==> config.mk <==
export PLATFORM = asap7
export DESIGN_NAME = logic_unit_pipe
export DESIGN_NICKNAME = d
export VERILOG_FILES = /design/src/rtl/logic_unit_pipe.sv
export SDC_FILE = /design/constraint.sdc
export NUM_CORES = 1
export LEC_CHECK = 0
export ABC_AREA = 1
export BUFFER_PORTS_ARGS = -buffer_cell BUFx2_ASAP7_75t_R
export CORE_MARGIN = 2
export CORE_UTILIZATION = 35
export CORNER = BC
export CTS_BUF_LIST = BUFx4_ASAP7_75t_R
export DETAILED_ROUTE_END_ITERATION = 8
export HOLD_SLACK_MARGIN = 8.0
export PLACE_DENSITY = 0.66
export SYNTH_ARGS = -nofsm -noshare
export SYNTH_HDL_FRONTEND = slang
export SYNTH_SLANG_ARGS = --single-unit
==> constraint.sdc <==
# times in ps, capacitances in fF
create_clock -name clk -period 600 [get_ports clk]
set_clock_uncertainty 10 [all_clocks]
set_input_delay 30 -clock clk [delete_from_list [all_inputs] [get_ports clk]]
set_output_delay 30 -clock clk [all_outputs]
set_load 5 [all_outputs]
==> src/rtl/logic_unit_pipe.sv <==
// logic_unit_pipe: two-stage pipelined bitwise logic unit.
// Stage 1 registers the operands and opcode, stage 2 registers the
// selected result together with its zero/parity/all-ones flags.
// Valid/ready handshakes on both sides; op_count tallies consumed results.
module logic_unit_pipe #(
    parameter int WIDTH = 32,
    parameter int CNT_W = 16
) (
    input  logic             clk,
    input  logic             rst_n,
    input  logic             flush,
    input  logic             in_valid,
    output logic             in_ready,
    input  logic [WIDTH-1:0] a,
    input  logic [WIDTH-1:0] b,
    input  logic [2:0]       op,
    output logic             out_valid,
    input  logic             out_ready,
    output logic [WIDTH-1:0] result,
    output logic             zero,
    output logic             parity,
    output logic             all_ones,
    output logic [CNT_W-1:0] op_count
);

    localparam logic [2:0] OP_AND  = 3'b000;
    localparam logic [2:0] OP_OR   = 3'b001;
    localparam logic [2:0] OP_XOR  = 3'b010;
    localparam logic [2:0] OP_NAND = 3'b011;
    localparam logic [2:0] OP_NOR  = 3'b100;
    localparam logic [2:0] OP_XNOR = 3'b101;
    localparam logic [2:0] OP_NOTA = 3'b110;
    localparam logic [2:0] OP_NOTB = 3'b111;

    logic [WIDTH-1:0] s1_a;
    logic [WIDTH-1:0] s1_b;
    logic [2:0]       s1_op;
    logic             v1;
    logic             v2;
    logic [WIDTH-1:0] s2_result;
    logic             s2_zero;
    logic             s2_parity;
    logic             s2_all_ones;
    logic [CNT_W-1:0] count;
    logic [WIDTH-1:0] comb_result;
    logic             s2_take;
    logic             advance;
    logic             accept;
    logic             consume;

    // Stage 2 can take a new value when it is empty or being drained this cycle.
    assign s2_take   = !v2 || out_ready;
    assign advance   = v1 && s2_take;
    assign in_ready  = rst_n && !flush && (!v1 || s2_take);
    assign accept    = in_valid && in_ready;
    assign consume   = v2 && out_ready;

    assign out_valid = v2;
    assign result    = s2_result;
    assign zero      = s2_zero;
    assign parity    = s2_parity;
    assign all_ones  = s2_all_ones;
    assign op_count  = count;

    // Decode the stage-1 opcode into the bitwise result feeding stage 2.
    always_comb begin
        comb_result = '0;
        case (s1_op)
            OP_AND:  comb_result = s1_a & s1_b;
            OP_OR:   comb_result = s1_a | s1_b;
            OP_XOR:  comb_result = s1_a ^ s1_b;
            OP_NAND: comb_result = ~(s1_a & s1_b);
            OP_NOR:  comb_result = ~(s1_a | s1_b);
            OP_XNOR: comb_result = ~(s1_a ^ s1_b);
            OP_NOTA: comb_result = ~s1_a;
            OP_NOTB: comb_result = ~s1_b;
            default: comb_result = '0;
        endcase
    end

    // Valid bits: flush kills both stages, otherwise normal advance/drain.
    always_ff @(posedge clk or negedge rst_n) begin
        if (!rst_n) begin
            v1 <= 1'b0;
            v2 <= 1'b0;
        end else if (flush) begin
            v1 <= 1'b0;
            v2 <= 1'b0;
        end else begin
            if (advance) begin
                v2 <= 1'b1;
            end else if (out_ready) begin
                v2 <= 1'b0;
            end
            if (accept) begin
                v1 <= 1'b1;
            end else if (advance) begin
                v1 <= 1'b0;
            end
        end
    end

    // Stage 1 data capture; in_ready already blocks capture during flush.
    always_ff @(posedge clk or negedge rst_n) begin
        if (!rst_n) begin
            s1_a  <= '0;
            s1_b  <= '0;
            s1_op <= '0;
        end else if (accept) begin
            s1_a  <= a;
            s1_b  <= b;
            s1_op <= op;
        end
    end

    // Stage 2 result and flags load together; data holds across a flush.
    always_ff @(posedge clk or negedge rst_n) begin
        if (!rst_n) begin
            s2_result   <= '0;
            s2_zero     <= 1'b0;
            s2_parity   <= 1'b0;
            s2_all_ones <= 1'b0;
        end else if (advance && !flush) begin
            s2_result   <= comb_result;
            s2_zero     <= ~|comb_result;
            s2_parity   <= ^comb_result;
            s2_all_ones <= &comb_result;
        end
    end

    // Count consumed results; a consume during flush still counts.
    always_ff @(posedge clk or negedge rst_n) begin
        if (!rst_n) begin
            count <= '0;
        end else if (consume) begin
            count <= count + CNT_W'(1);
        end
    end

endmodule

==> impl_summary.md, run 1 <==
Outcome
The flow ran to the end, and the final reports show no timing, DRC or antenna violations.

Power and ir drop
The largest vdd supply drop is 0.00510 V. The static leakage is 103 nW. Power spread over the standard cell area amounts to 9450 nW/um2.

Setup path
At the worst endpoint, the required time is 634 ps. The arrival time at the worst endpoint is 514 ps. The kind of start point of the critical path is a flip-flop. In this run the worst path has a maximum fanout of 29.

The worst setup path is of the reg2reg kind. Counting cells, the worst reg-to-reg path comes to 12. STA classifies the critical path endpoint as a flip-flop.

Floorplan
The floorplan step defined a die boundary enclosing 616 um2. The floorplan step set the die width to 24.8 um. For this design the top-level I/O count stands at 125. After floorplanning, the core was divided into 76 placement rows.

The height of the die is 24.8 um. The core region is 426 um2. For this configuration, the core starts out at a cell density of 35.7%.

Timing
In the final timing run, aggregate negative setup slack is 0 ps. The time the worst path needs with I/O delays and setup is 480 ps. The worst relative slew slack is 33.3%. The number of hold-slack violations in the final timing report is 0.

The worst hold slack is 14.8 ps. Based on the critical path, the design can be clocked at up to 2.08 GHz. Setup repair after global routing left no endpoint under its margin. For the pin with the worst max-slew slack, the measured transition is 213 ps. The post-route fraction of the period consumed by the critical path is 80.0%. The count of final max-slew check failures came to 0.

Setup violations remaining at the end of the flow were counted as 0.

Routing
After detailed routing, the average wire length per cell comes to 1.93 um. The final layout contains routed wiring with a total length of 3.44 mm. The routed via count is 10831. The remaining design rule violation count is 0. The total iterations of the first detailed-routing run is 4. After detailed routing, the number of vias per cell comes to 6.07. The number of nets with antenna violations after detailed routing is 0. The DRC marker count from the first detailed-route iteration is 243.

Clock tree
The CTS tree is built. The number of buffers between clock root and the deepest sink is 2. The master cell of the clock root buffer is BUFx4.

The TritonCTS buffer count is 17. The number of hold buffers added after CTS was 279. The H-tree was split into 4 levels. Buffers added to address setup during post-CTS repair amount to 0. Clock-pin slew was measured on the worst setup and hold paths at 18 ps. The later pin in the worst-skew pair is clocked with a latency of 62 ps. The sink count of the clock tree is 120.

The quantity of gates resized following cts is 0.

Global route
The total overflow reported by the global router is 0. In the global route stage, M2 resource usage came out at 15.7%. Global routing used 6.87% of the available tracks. The maximum number of pins on one net before global-route repair is 76. The number of global-route vias before repair is 10671. For this run, global-route usage on M4 was measured as 1.94%. The most used routing layer in global routing is M2. The M3 layer usage reported by global route is 14.0%.

The wire length of the first global-routing pass is 5.52 mm.

Synthesis
The synthesis-stage register bit count is 120. The share of synthesized area occupied by flip-flops and latches is 30.0%. Summing every instance area after synthesis gives 152 um2. The flip-flop cell with the highest count after synthesis is DFFASRHQNx1. The share of synthesized registers carrying an async set or reset is 100%. For this run, the number of Yosys warnings is 1. The number of standard cells after synthesis is 1183.

In this run the mean area of a mapped cell was 0.128 um2. Synthesis instantiated 30 different standard cells from the library.

Cells and area
The count of cells in the finished layout, fillers not included, comes to 1785. The commonest non-fill, non-tap cell in the layout is BUFx2. The count of inserted antenna diode cells is 0. After filler insertion, the fill cell instance count of the layout stands at 2211. In the layout the commonest cells are 402 x BUFx2, 228 x NAND2x1, 214 x NOR2x1. The design area is 186 um2. For this run, the post-layout net count is 1692. Of the cells placed in the final design, the portion with a size suffix greater than 1 is 34.8%. The area overhead of the layout relative to synthesis is 22.2%.

Placement
The number of port buffers is 124. The number of placed instances with taps included is 1474. The total cell area at the placement stage is 162 um2. At the end of routability-driven placement, the weighted congestion stood at 0.542. Once detailed placement completed, the half-perimeter wirelength came to 2.49 mm.

Hold path
The min-delay analysis places its worst path in the category in2async.

Run
The tool flagged a number of max-cap violations equal to 0.
-- worst max-delay path: stages (launching register included) --
cell and delay, ps:
DFFASRHQNx1 94, INVx3 67, NOR2x2 91, NAND2x1 31, NAND2x1 10, NOR2x1 10
NAND2x1 12, XOR2x2 28, XOR2x2 20, XOR2x1 19, XOR2x1 20, XOR2x1 19
OAI21x1 9
-- sequential cells by signal (all words and copies together) (netlist names) --
| name | count |
|---|---|
| op_count | 16 |
| parity | 1 |
| s1_b | 32 |
| s1_op | 3 |
| zero | 1 |
| result | 32 |
| s1_a | 32 |
| v1 | 1 |
| out_valid | 1 |
| all_ones | 1 |
-- cells in the mapped netlist (3+ instances only) --
cell,instances,area share [%]
NAND2x1,228,13
XOR2x1,14,1.6
OR4x1,6,0.40
OR5x1,6,0.46
XNOR2x2,32,3.4
DFFASRHQNx1,120,30
AND5x1,4,0.31
INVx1,104,3.0
BUFx2,89,4.3
BUFx12f,3,0.52
OAI21x1,3,0.23
BUFx3,15,0.86
BUFx6f,8,0.77
NOR2x2,14,1.3
AND3x1,11,0.63
XOR2x2,36,3.8
OAI22x1,29,2.8
NOR2x1,215,12
NAND2x2,31,3.0
NOR3x1,7,0.74
NAND3x1,92,9.7
AO21x1,102,5.9
AND4x1,4,0.27
-- power by group --
group | internal [mW] | switching (mW) | leakage, nW
sequential | 0.346 | 0.106 | 13.7
clock | 0.0819 | 0.131 | 2.20
combinational | 0.520 | 0.569 | 87.4
total | 0.948 | 0.806 | 103
-- final timing paths --
| check | startpoint | end | slack, ps |
|---|---|---|---|
| worst max-delay path | s1_op[2] | parity | 120 |
| worst min-delay path | rst_n | result[5] | 15 |
| worst max register to register | s1_op[2] | parity | 120 |
| worst min register to register | result[23] | result[23] | 38 |
| max in group asynchronous | rst_n | result[4] | 508 |
| min in group clk | a[6] | s1_a[6] | 17 |
-- area by class of cell --
class / instances / area (um2) / area share, %
multi-input cells: 838 / 91.7 / 49.4
flip-flops and latches: 120 / 45.5 / 24.5
repair buffers: 416 / 30.7 / 16.6
tie cells: 120 / 5.25 / 2.83
inverters: 107 / 4.77 / 2.57
well taps: 152 / 4.43 / 2.39
clock buffers: 17 / 1.74 / 0.935
clock inverters: 15 / 1.46 / 0.786
-- cell families (layout without fill, tap and decap cells) --
kind of cell	after synthesis	in the layout	synth area share, %
compound gates	134	134	8.89
xor+xnor	82	82	8.80
buf+inv	224	555	9.72
flops	120	120	30.0
other cells	1	120	0.0288
simple gates	622	622	42.6
-- metrics by stage --
step	setup slack, ps	utilization (%)	power, mW
final	120	43.6	1.75
after global routing	107	43.6	1.82
after CTS	125	43.6	1.76
after detailed placement	129	38.1	1.49
after global placement	130	38.1	1.48
after floorplan	289	-	1.39
-- per-layer routing --
layer / vias to the layer above / routed length [um]
M1: 4390 / -
M2: 5890 / 1430
M3: 467 / 1680
M4: 84 / 236
M5: 0 / 98
M6: 0 / 0
M7: - / 0
Power figures use the tool's default switching activity.
==> inputs of run 2 (changes only) <==
PLACE_DENSITY = 0.68   (was 0.66)
clock period = 390 ps   (was 600 ps; I/O delays follow)
==> run 2 against run 1 <==
Clock power is 63% higher. Final area is 3.8% higher. Critical path depth rose by 1. Global-route usage is 0.37 points higher. Worst setup slack got worse by 96 ps. Routed wire length grew 7.1%. Sequential power grew 52%. Highest routed layer unchanged. Sequential share of layout area decreased by 0.91 points. Non-clock buffer count up 77.
==> impl_summary.md, run 2 (synthesized netlist as in run 1, its figures left out) <==
Clock tree
The master cell of the clock root buffer is BUFx4. The sink count of the clock tree is 120 (unchanged). The number of buffers between clock root and the deepest sink is 2 (unchanged). The CTS tree is built. The quantity of gates resized following cts came to 0 (unchanged).

The TritonCTS buffer count was 17 (unchanged). The H-tree depth is 4 (unchanged). The register clock-pin slew on the reported worst setup and hold paths is 20 ps (+2 ps). The insertion delay to the later sink of the worst-skew pair is 59 ps (-3 ps). The post-cts hold buffer count was 305 (+9.3%). The post-CTS setup buffer count is 0 (unchanged).

Power and ir drop
The power density over the cells is 14400 nW/um2 (+52%). The total power after layout is 2.77 mW (+58%). The largest vdd supply drop is 0.00815 V (+60%). The static leakage is 108 nW (+4.9%).

Routing
The remaining design rule violation count is 0 (unchanged). The DRC marker count from the first detailed-route iteration was 166 (-32%). The routed via count is 11437 (+5.6%).

The routed via count divided by cell count came to 6.14 (+1.2%). The total routed wirelength came to 3.69 mm (+7.1%). The number of nets with antenna violations after detailed routing is 0 (unchanged). The average routed wire per standard cell is 1.98 um (+2.7%).

The total iterations of the first detailed-routing run is 4 (unchanged).

Setup path
In this run the worst setup path begins at s1_op[0]. The kind of capture point of the worst setup path is a flip-flop. The maximum fanout along the worst path was 11 (-62%).

The required time reported for the critical path endpoint came to 424 ps (-210 ps). The start of the worst register-to-register path is s1_op[0]. The arrival time at the worst endpoint is 400 ps (-114 ps). STA classifies the critical path startpoint as a flip-flop. The kind of critical path is reg2reg.

Global route
The number of global-route vias before repair is 10800 (+1.2%). The wire length of the first global-routing pass is 5.72 mm (+3.7%). The aggregate global-route resource usage is 7.25% (+0.37 points). The total overflow reported by the global router is 0 (unchanged). The maximum number of pins on one net before global-route repair is 70 (-7.9%).

Cells and area
In the layout the commonest cells are 463 x BUFx2, 228 x NAND2x1, 214 x NOR2x1. The post-layout net count is 1769 (+4.6%). The utilization after layout is 45.3% (+1.7 points).

The number of fill cells came to 2157 (-2.4%). The library cell used most frequently in the layout, excluding fill and tap cells, is BUFx2. The layout cell share with drive strength beyond 1 is 37.8% (+3.0 points).

The count of inserted antenna diode cells is 0 (unchanged). The total area of sequential cells came to 45.5 um2 (unchanged). The area growth from synthesis to layout is 26.9%. The area used by multi-input combinational logic came to 91.8 um2 (+0.14%).

Placement
The placer's final routability congestion estimate came to 0.580 (+7.0%). The half-perimeter wire length of the detailed placement result was 2.67 mm (+7.4%). The number of port buffers is 124 (unchanged).

Timing
The worst relative slew slack is 36.2% (+2.9 points). The worst hold slack came to 11.2 ps (-3.68 ps). The time the worst path needs with I/O delays and setup was 366 ps (-114 ps). The actual slew at the worst max-slew pin is 204 ps (-9.31 ps). The count of final max-slew check failures is 0 (unchanged). The top achievable clock speed is 2.73 GHz (+31%).

The number of hold-slack violations in the final timing report was 0 (unchanged). Setup repair after global routing left no endpoint under its margin. The final total negative setup slack was 0 ps (unchanged). The post-route fraction of the period consumed by the critical path is 93.8% (+14 points). The setup violation total in the final timing report is 0 (unchanged).

Floorplan
The count of standard-cell rows came to 76 (unchanged). The die footprint is 616 um2 (unchanged). The height of the die was 24.8 um (unchanged). The I/O pin count is 125 (unchanged).

The horizontal extent of the die came to 24.8 um (unchanged). The area of the placeable core is 426 um2 (unchanged). The effective utilization at floorplan was 35.7% (unchanged).

Run
The number of max-cap violations is 0 (unchanged).

Hold path
The tightest min-delay check is of the in2async type.

Outcome
The flow ran to the end, and the final reports show no timing, DRC or antenna violations.
[run 2: metrics by stage]
step	setup slack, ps	instances	area (um2)
after CTS	28.7	1827	190
after global placement	37.6	1490	164
after detailed placement	34.4	1490	164
after global routing	17.4	1862	193
final	24.2	1862	193
after floorplan	79.2	1302	157
[run 2: final timing paths]
path	end	slack, ps	cells past startpoint
min	result[12]	11	5
min in group clk	op_count[15]	17	7
min reg2reg	result[3]	38	2
max in group asynchronous	s1_a[3]	247	6
max	parity	24	13
max reg2reg	parity	24	13
[run 2: area by class of cell]
cell class / count / share of cell area [%]
tie: 120 / 2.72
sequential: 120 / 23.6
multi-input combinational: 838 / 47.7
clock buffer: 17 / 0.901
clock inverter: 15 / 1.05
inverter: 107 / 2.48
tap: 152 / 2.30
timing repair buffer: 493 / 19.3
[run 2: layer usage]
layer  track usage (%)  up-vias  wire length [um]
M6                   0        0                 0
M7                   0        -                 0
M5                1.87        0               107
M2                16.4     6288              1470
M4                2.03       82               265
M3                14.9      524              1840
M1                   -     4543                 -
[run 2: power by group]
| group | internal [mW] | switching (mW) |
|---|---|---|
| Sequential | 0.532 | 0.156 |
| Clock | 0.131 | 0.217 |
| Combinational | 0.821 | 0.911 |
| Total | 1.48 | 1.28 |
[run 2: critical path, stage by stage (launching register included)]
cell,delay [ps]
DFFASRHQNx1,70
NAND2x2,36
NOR2x2,29
BUFx6f,30
NAND2x1,15
NAND2x1,8
NOR2x1,10
NAND2x1,14
XOR2x2,28
XOR2x2,21
XOR2x1,19
XOR2x1,20
XOR2x1,20
OAI21x1,10
==> inputs of run 3 (changes only) <==
GPL_TIMING_DRIVEN = 0   (was unset)
SETUP_SLACK_MARGIN = 30.0   (was unset)
SKIP_LAST_GASP = 1   (was unset)
==> run 3 against run 2 <==
Count of clock-buffer cells in the layout increased by 1. Clock power fell by 6.9%. Flip-flop and latch count unchanged. Via count is 2.5% higher. Fmax is 8.8% higher. Final area up 2.9%. Critical path depth is the same. Power rose by 0.79%. Global-route usage rose by 0.22 points.
==> impl_summary.md, run 3 (synthesized netlist as in run 1, its figures left out) <==
Cells and area
The layout cell share with drive strength beyond 1 is 40.5% (+2.7 points). The count of inserted antenna diode cells was 0 (unchanged). The utilization after layout came to 46.6% (+1.3 points).

The design area is 198 um2 (+2.9%). The library cells used most frequently in the layout, excluding fill and tap cells, are 543 x BUFx2, 228 x NAND2x1, 215 x NOR2x1. The area overhead of the layout relative to synthesis is 30.5%. The commonest non-fill, non-tap cell in the layout is BUFx2.

The post-layout net count is 1850 (+4.6%).

Floorplan
The area of the placeable core is 426 um2 (unchanged). The effective utilization at floorplan is 35.7% (unchanged). The I/O pin count is 125 (unchanged). The count of standard-cell rows was 76 (unchanged). The height of the die is 24.8 um (unchanged). The die footprint is 616 um2 (unchanged). The horizontal extent of the die is 24.8 um (unchanged).

Clock tree
The number of buffers between clock root and the deepest sink is 2 (unchanged). The sink count of the clock tree was 120 (unchanged). The H-tree depth came to 4 (unchanged). The insertion delay to the later sink of the worst-skew pair is 61 ps (about the same). CTS placed an instance of BUFx4 at the clock tree root.

The TritonCTS buffer count is 17 (unchanged). TritonCTS built the clock tree. The register clock-pin slew on the reported worst setup and hold paths was 18 ps (-2 ps).

Setup path
The worst-case register-to-register setup slack was 54 ps (+29 ps). The kind of capture point of the worst setup path is a flip-flop. The critical path is of the reg2reg type. The required time reported for the critical path endpoint is 422 ps (about the same). The worst register-to-register path begins at s1_op[1]. The maximum fanout along the worst path is 10 (-1). In this run the worst setup path begins at s1_op[1]. The kind of start point of the critical path is a flip-flop. The capture point of the worst reg-to-reg path is parity. The worst-case reg-to-reg path depth is 13 (unchanged). The arrival time at the worst endpoint came to 369 ps (-31 ps).

Timing
Setup repair after global routing left no endpoint under its margin. The worst setup slack after layout is 53.7 ps (+29.5 ps). The count of final max-slew check failures is 0 (unchanged). The number of hold-slack violations in the final timing report is 0 (unchanged). The setup violation total in the final timing report is 0 (unchanged).

The worst relative slew slack is 60.5% (+24 points). The top achievable clock speed is 2.97 GHz (+8.8%). The post-route fraction of the period consumed by the critical path is 86.2% (-7.6 points). The actual slew at the worst max-slew pin is 126 ps (-77.7 ps). The time the worst path needs with I/O delays and setup came to 336 ps (-29.5 ps).

Routing
The total iterations of the first detailed-routing run is 4 (unchanged). The M4 wire length is 298 um (+12%). The length of routed wiring on M2 was 1.50 mm (+1.8%). The remaining design rule violation count was 0 (unchanged). The average routed wire per standard cell was 1.95 um (-1.5%). The routed via count is 11719 (+2.5%). The amount of wire on M3 after detailed routing is 1.89 mm (+2.8%). The total routed wirelength was 3.79 mm (+2.8%). The DRC marker count from the first detailed-route iteration came to 132 (-20%). The number of nets with antenna violations after detailed routing is 0 (unchanged). The routed via count divided by cell count is 6.03 (-1.8%).

Power and ir drop
The static leakage is 113 nW (+4.2%). The power density over the cells is 14100 nW/um2 (-2.0%). The largest vdd supply drop was 0.00878 V (+7.7%).

Placement
The half-perimeter wire length of the detailed placement result came to 2.78 mm (+4.0%). The number of port buffers is 123 (-0.81%). The total cell area at the placement stage is 171 um2 (+4.3%). The placer's final routability congestion estimate is 0.555 (-4.3%).

The pre-CTS worst setup slack is 60.2 ps (+25.8 ps).

Outcome
The run finished with clean final reports.

Run
The number of max-cap violations came to 0 (unchanged).

Global route
The wire length of the first global-routing pass was 5.83 mm (+1.9%). The maximum number of pins on one net before global-route repair was 55 (-21%). The aggregate global-route resource usage is 7.47% (+0.22 points).

The total overflow reported by the global router is 0 (unchanged). The number of global-route vias before repair came to 11022 (+2.1%).

Hold path
The kind of path behind the tightest hold check is in2reg. The hold-critical path endpoint is s1_a[1]. The startpoint of the most critical hold path is a[1].

Counting instances, the worst hold path has a depth of 6.
[run 3: cell types whose count changed in the layout (fill, tap and decap cells not counted), sizes merged]
cell | previous run | this run
BUF | 510 | 592
INV | 119 | 121
CKINVDC | 3 | 0
[run 3: report_power, final]
group          switching, mW  total, mW  leakage (nW)  internal (mW)
registers             0.0615      0.594          13.7          0.532
logic                   1.00       1.87          97.1          0.869
clock network          0.197      0.324          2.07          0.126
total                   1.26       2.79           113           1.53
[run 3: final cells by class]
class	instances	area [um2]
Fill cell	2286	227
Clock buffer	18	1.84
Tap cell	152	4.43
Timing Repair Buffer	457	33.8
Buffer	117	9.99
Inverter	107	4.77
Multi-Input combinational cell	838	91.5
Sequential cell	120	45.5
Clock inverter	14	1.04
Tie cell	120	5.25
[run 3: what timing repair did]
| action | CTS | global route |
|---|---|---|
| gates resized for setup | 0 | 0 |
| hold endpoints to repair | 193 | 14 |
| setup buffers | 0 | 0 |
| hold buffers | 323 | 9 |
[run 3: through the flow]
stage	setup TNS [ps]	hold slack [ps]	total power, mW	std cells
after floorplan	0	-7.40	2.13	1302
after global placement	-185	24.3	2.36	1577
after detailed placement	0	19.6	2.38	1579
after CTS	0	5.93	2.80	1934
after global routing	0	8.24	2.89	1943
final	0	12.2	2.79	1943
[run 3: worst max path at each step]
stage | slack [ps] | cells past startpoint | to
5_1_grt | 44 | 13 | parity
3_3_place_gp | -11 | 7 | s1_b[30]
2_1_floorplan | 79 | 16 | op_count[14]
3_5_place_dp | 60 | 13 | parity
6_report | 54 | 13 | parity
4_1_cts | 57 | 13 | parity
[run 3: per-layer routing]
metal	global-route usage (%)	share of wire (%)	vias up
M7	0	0	-
M6	0	0	0
M5	1.74	2.7	0
M4	1.92	7.9	77
M3	15.5	50	520
M2	17.0	40	6414
M1	-	-	4708
[run 3: critical path: stages, from the launching register on]
cell	delay (ps)
DFFASRHQNx1	49
BUFx12f	20
NOR2x2	11
NAND2x1	18
BUFx2	35
OAI22x1	17
NOR2x1	11
NAND2x1	22
XOR2x2	33
XOR2x2	20
XOR2x1	19
XOR2x1	20
XOR2x1	19
OAI21x1	9
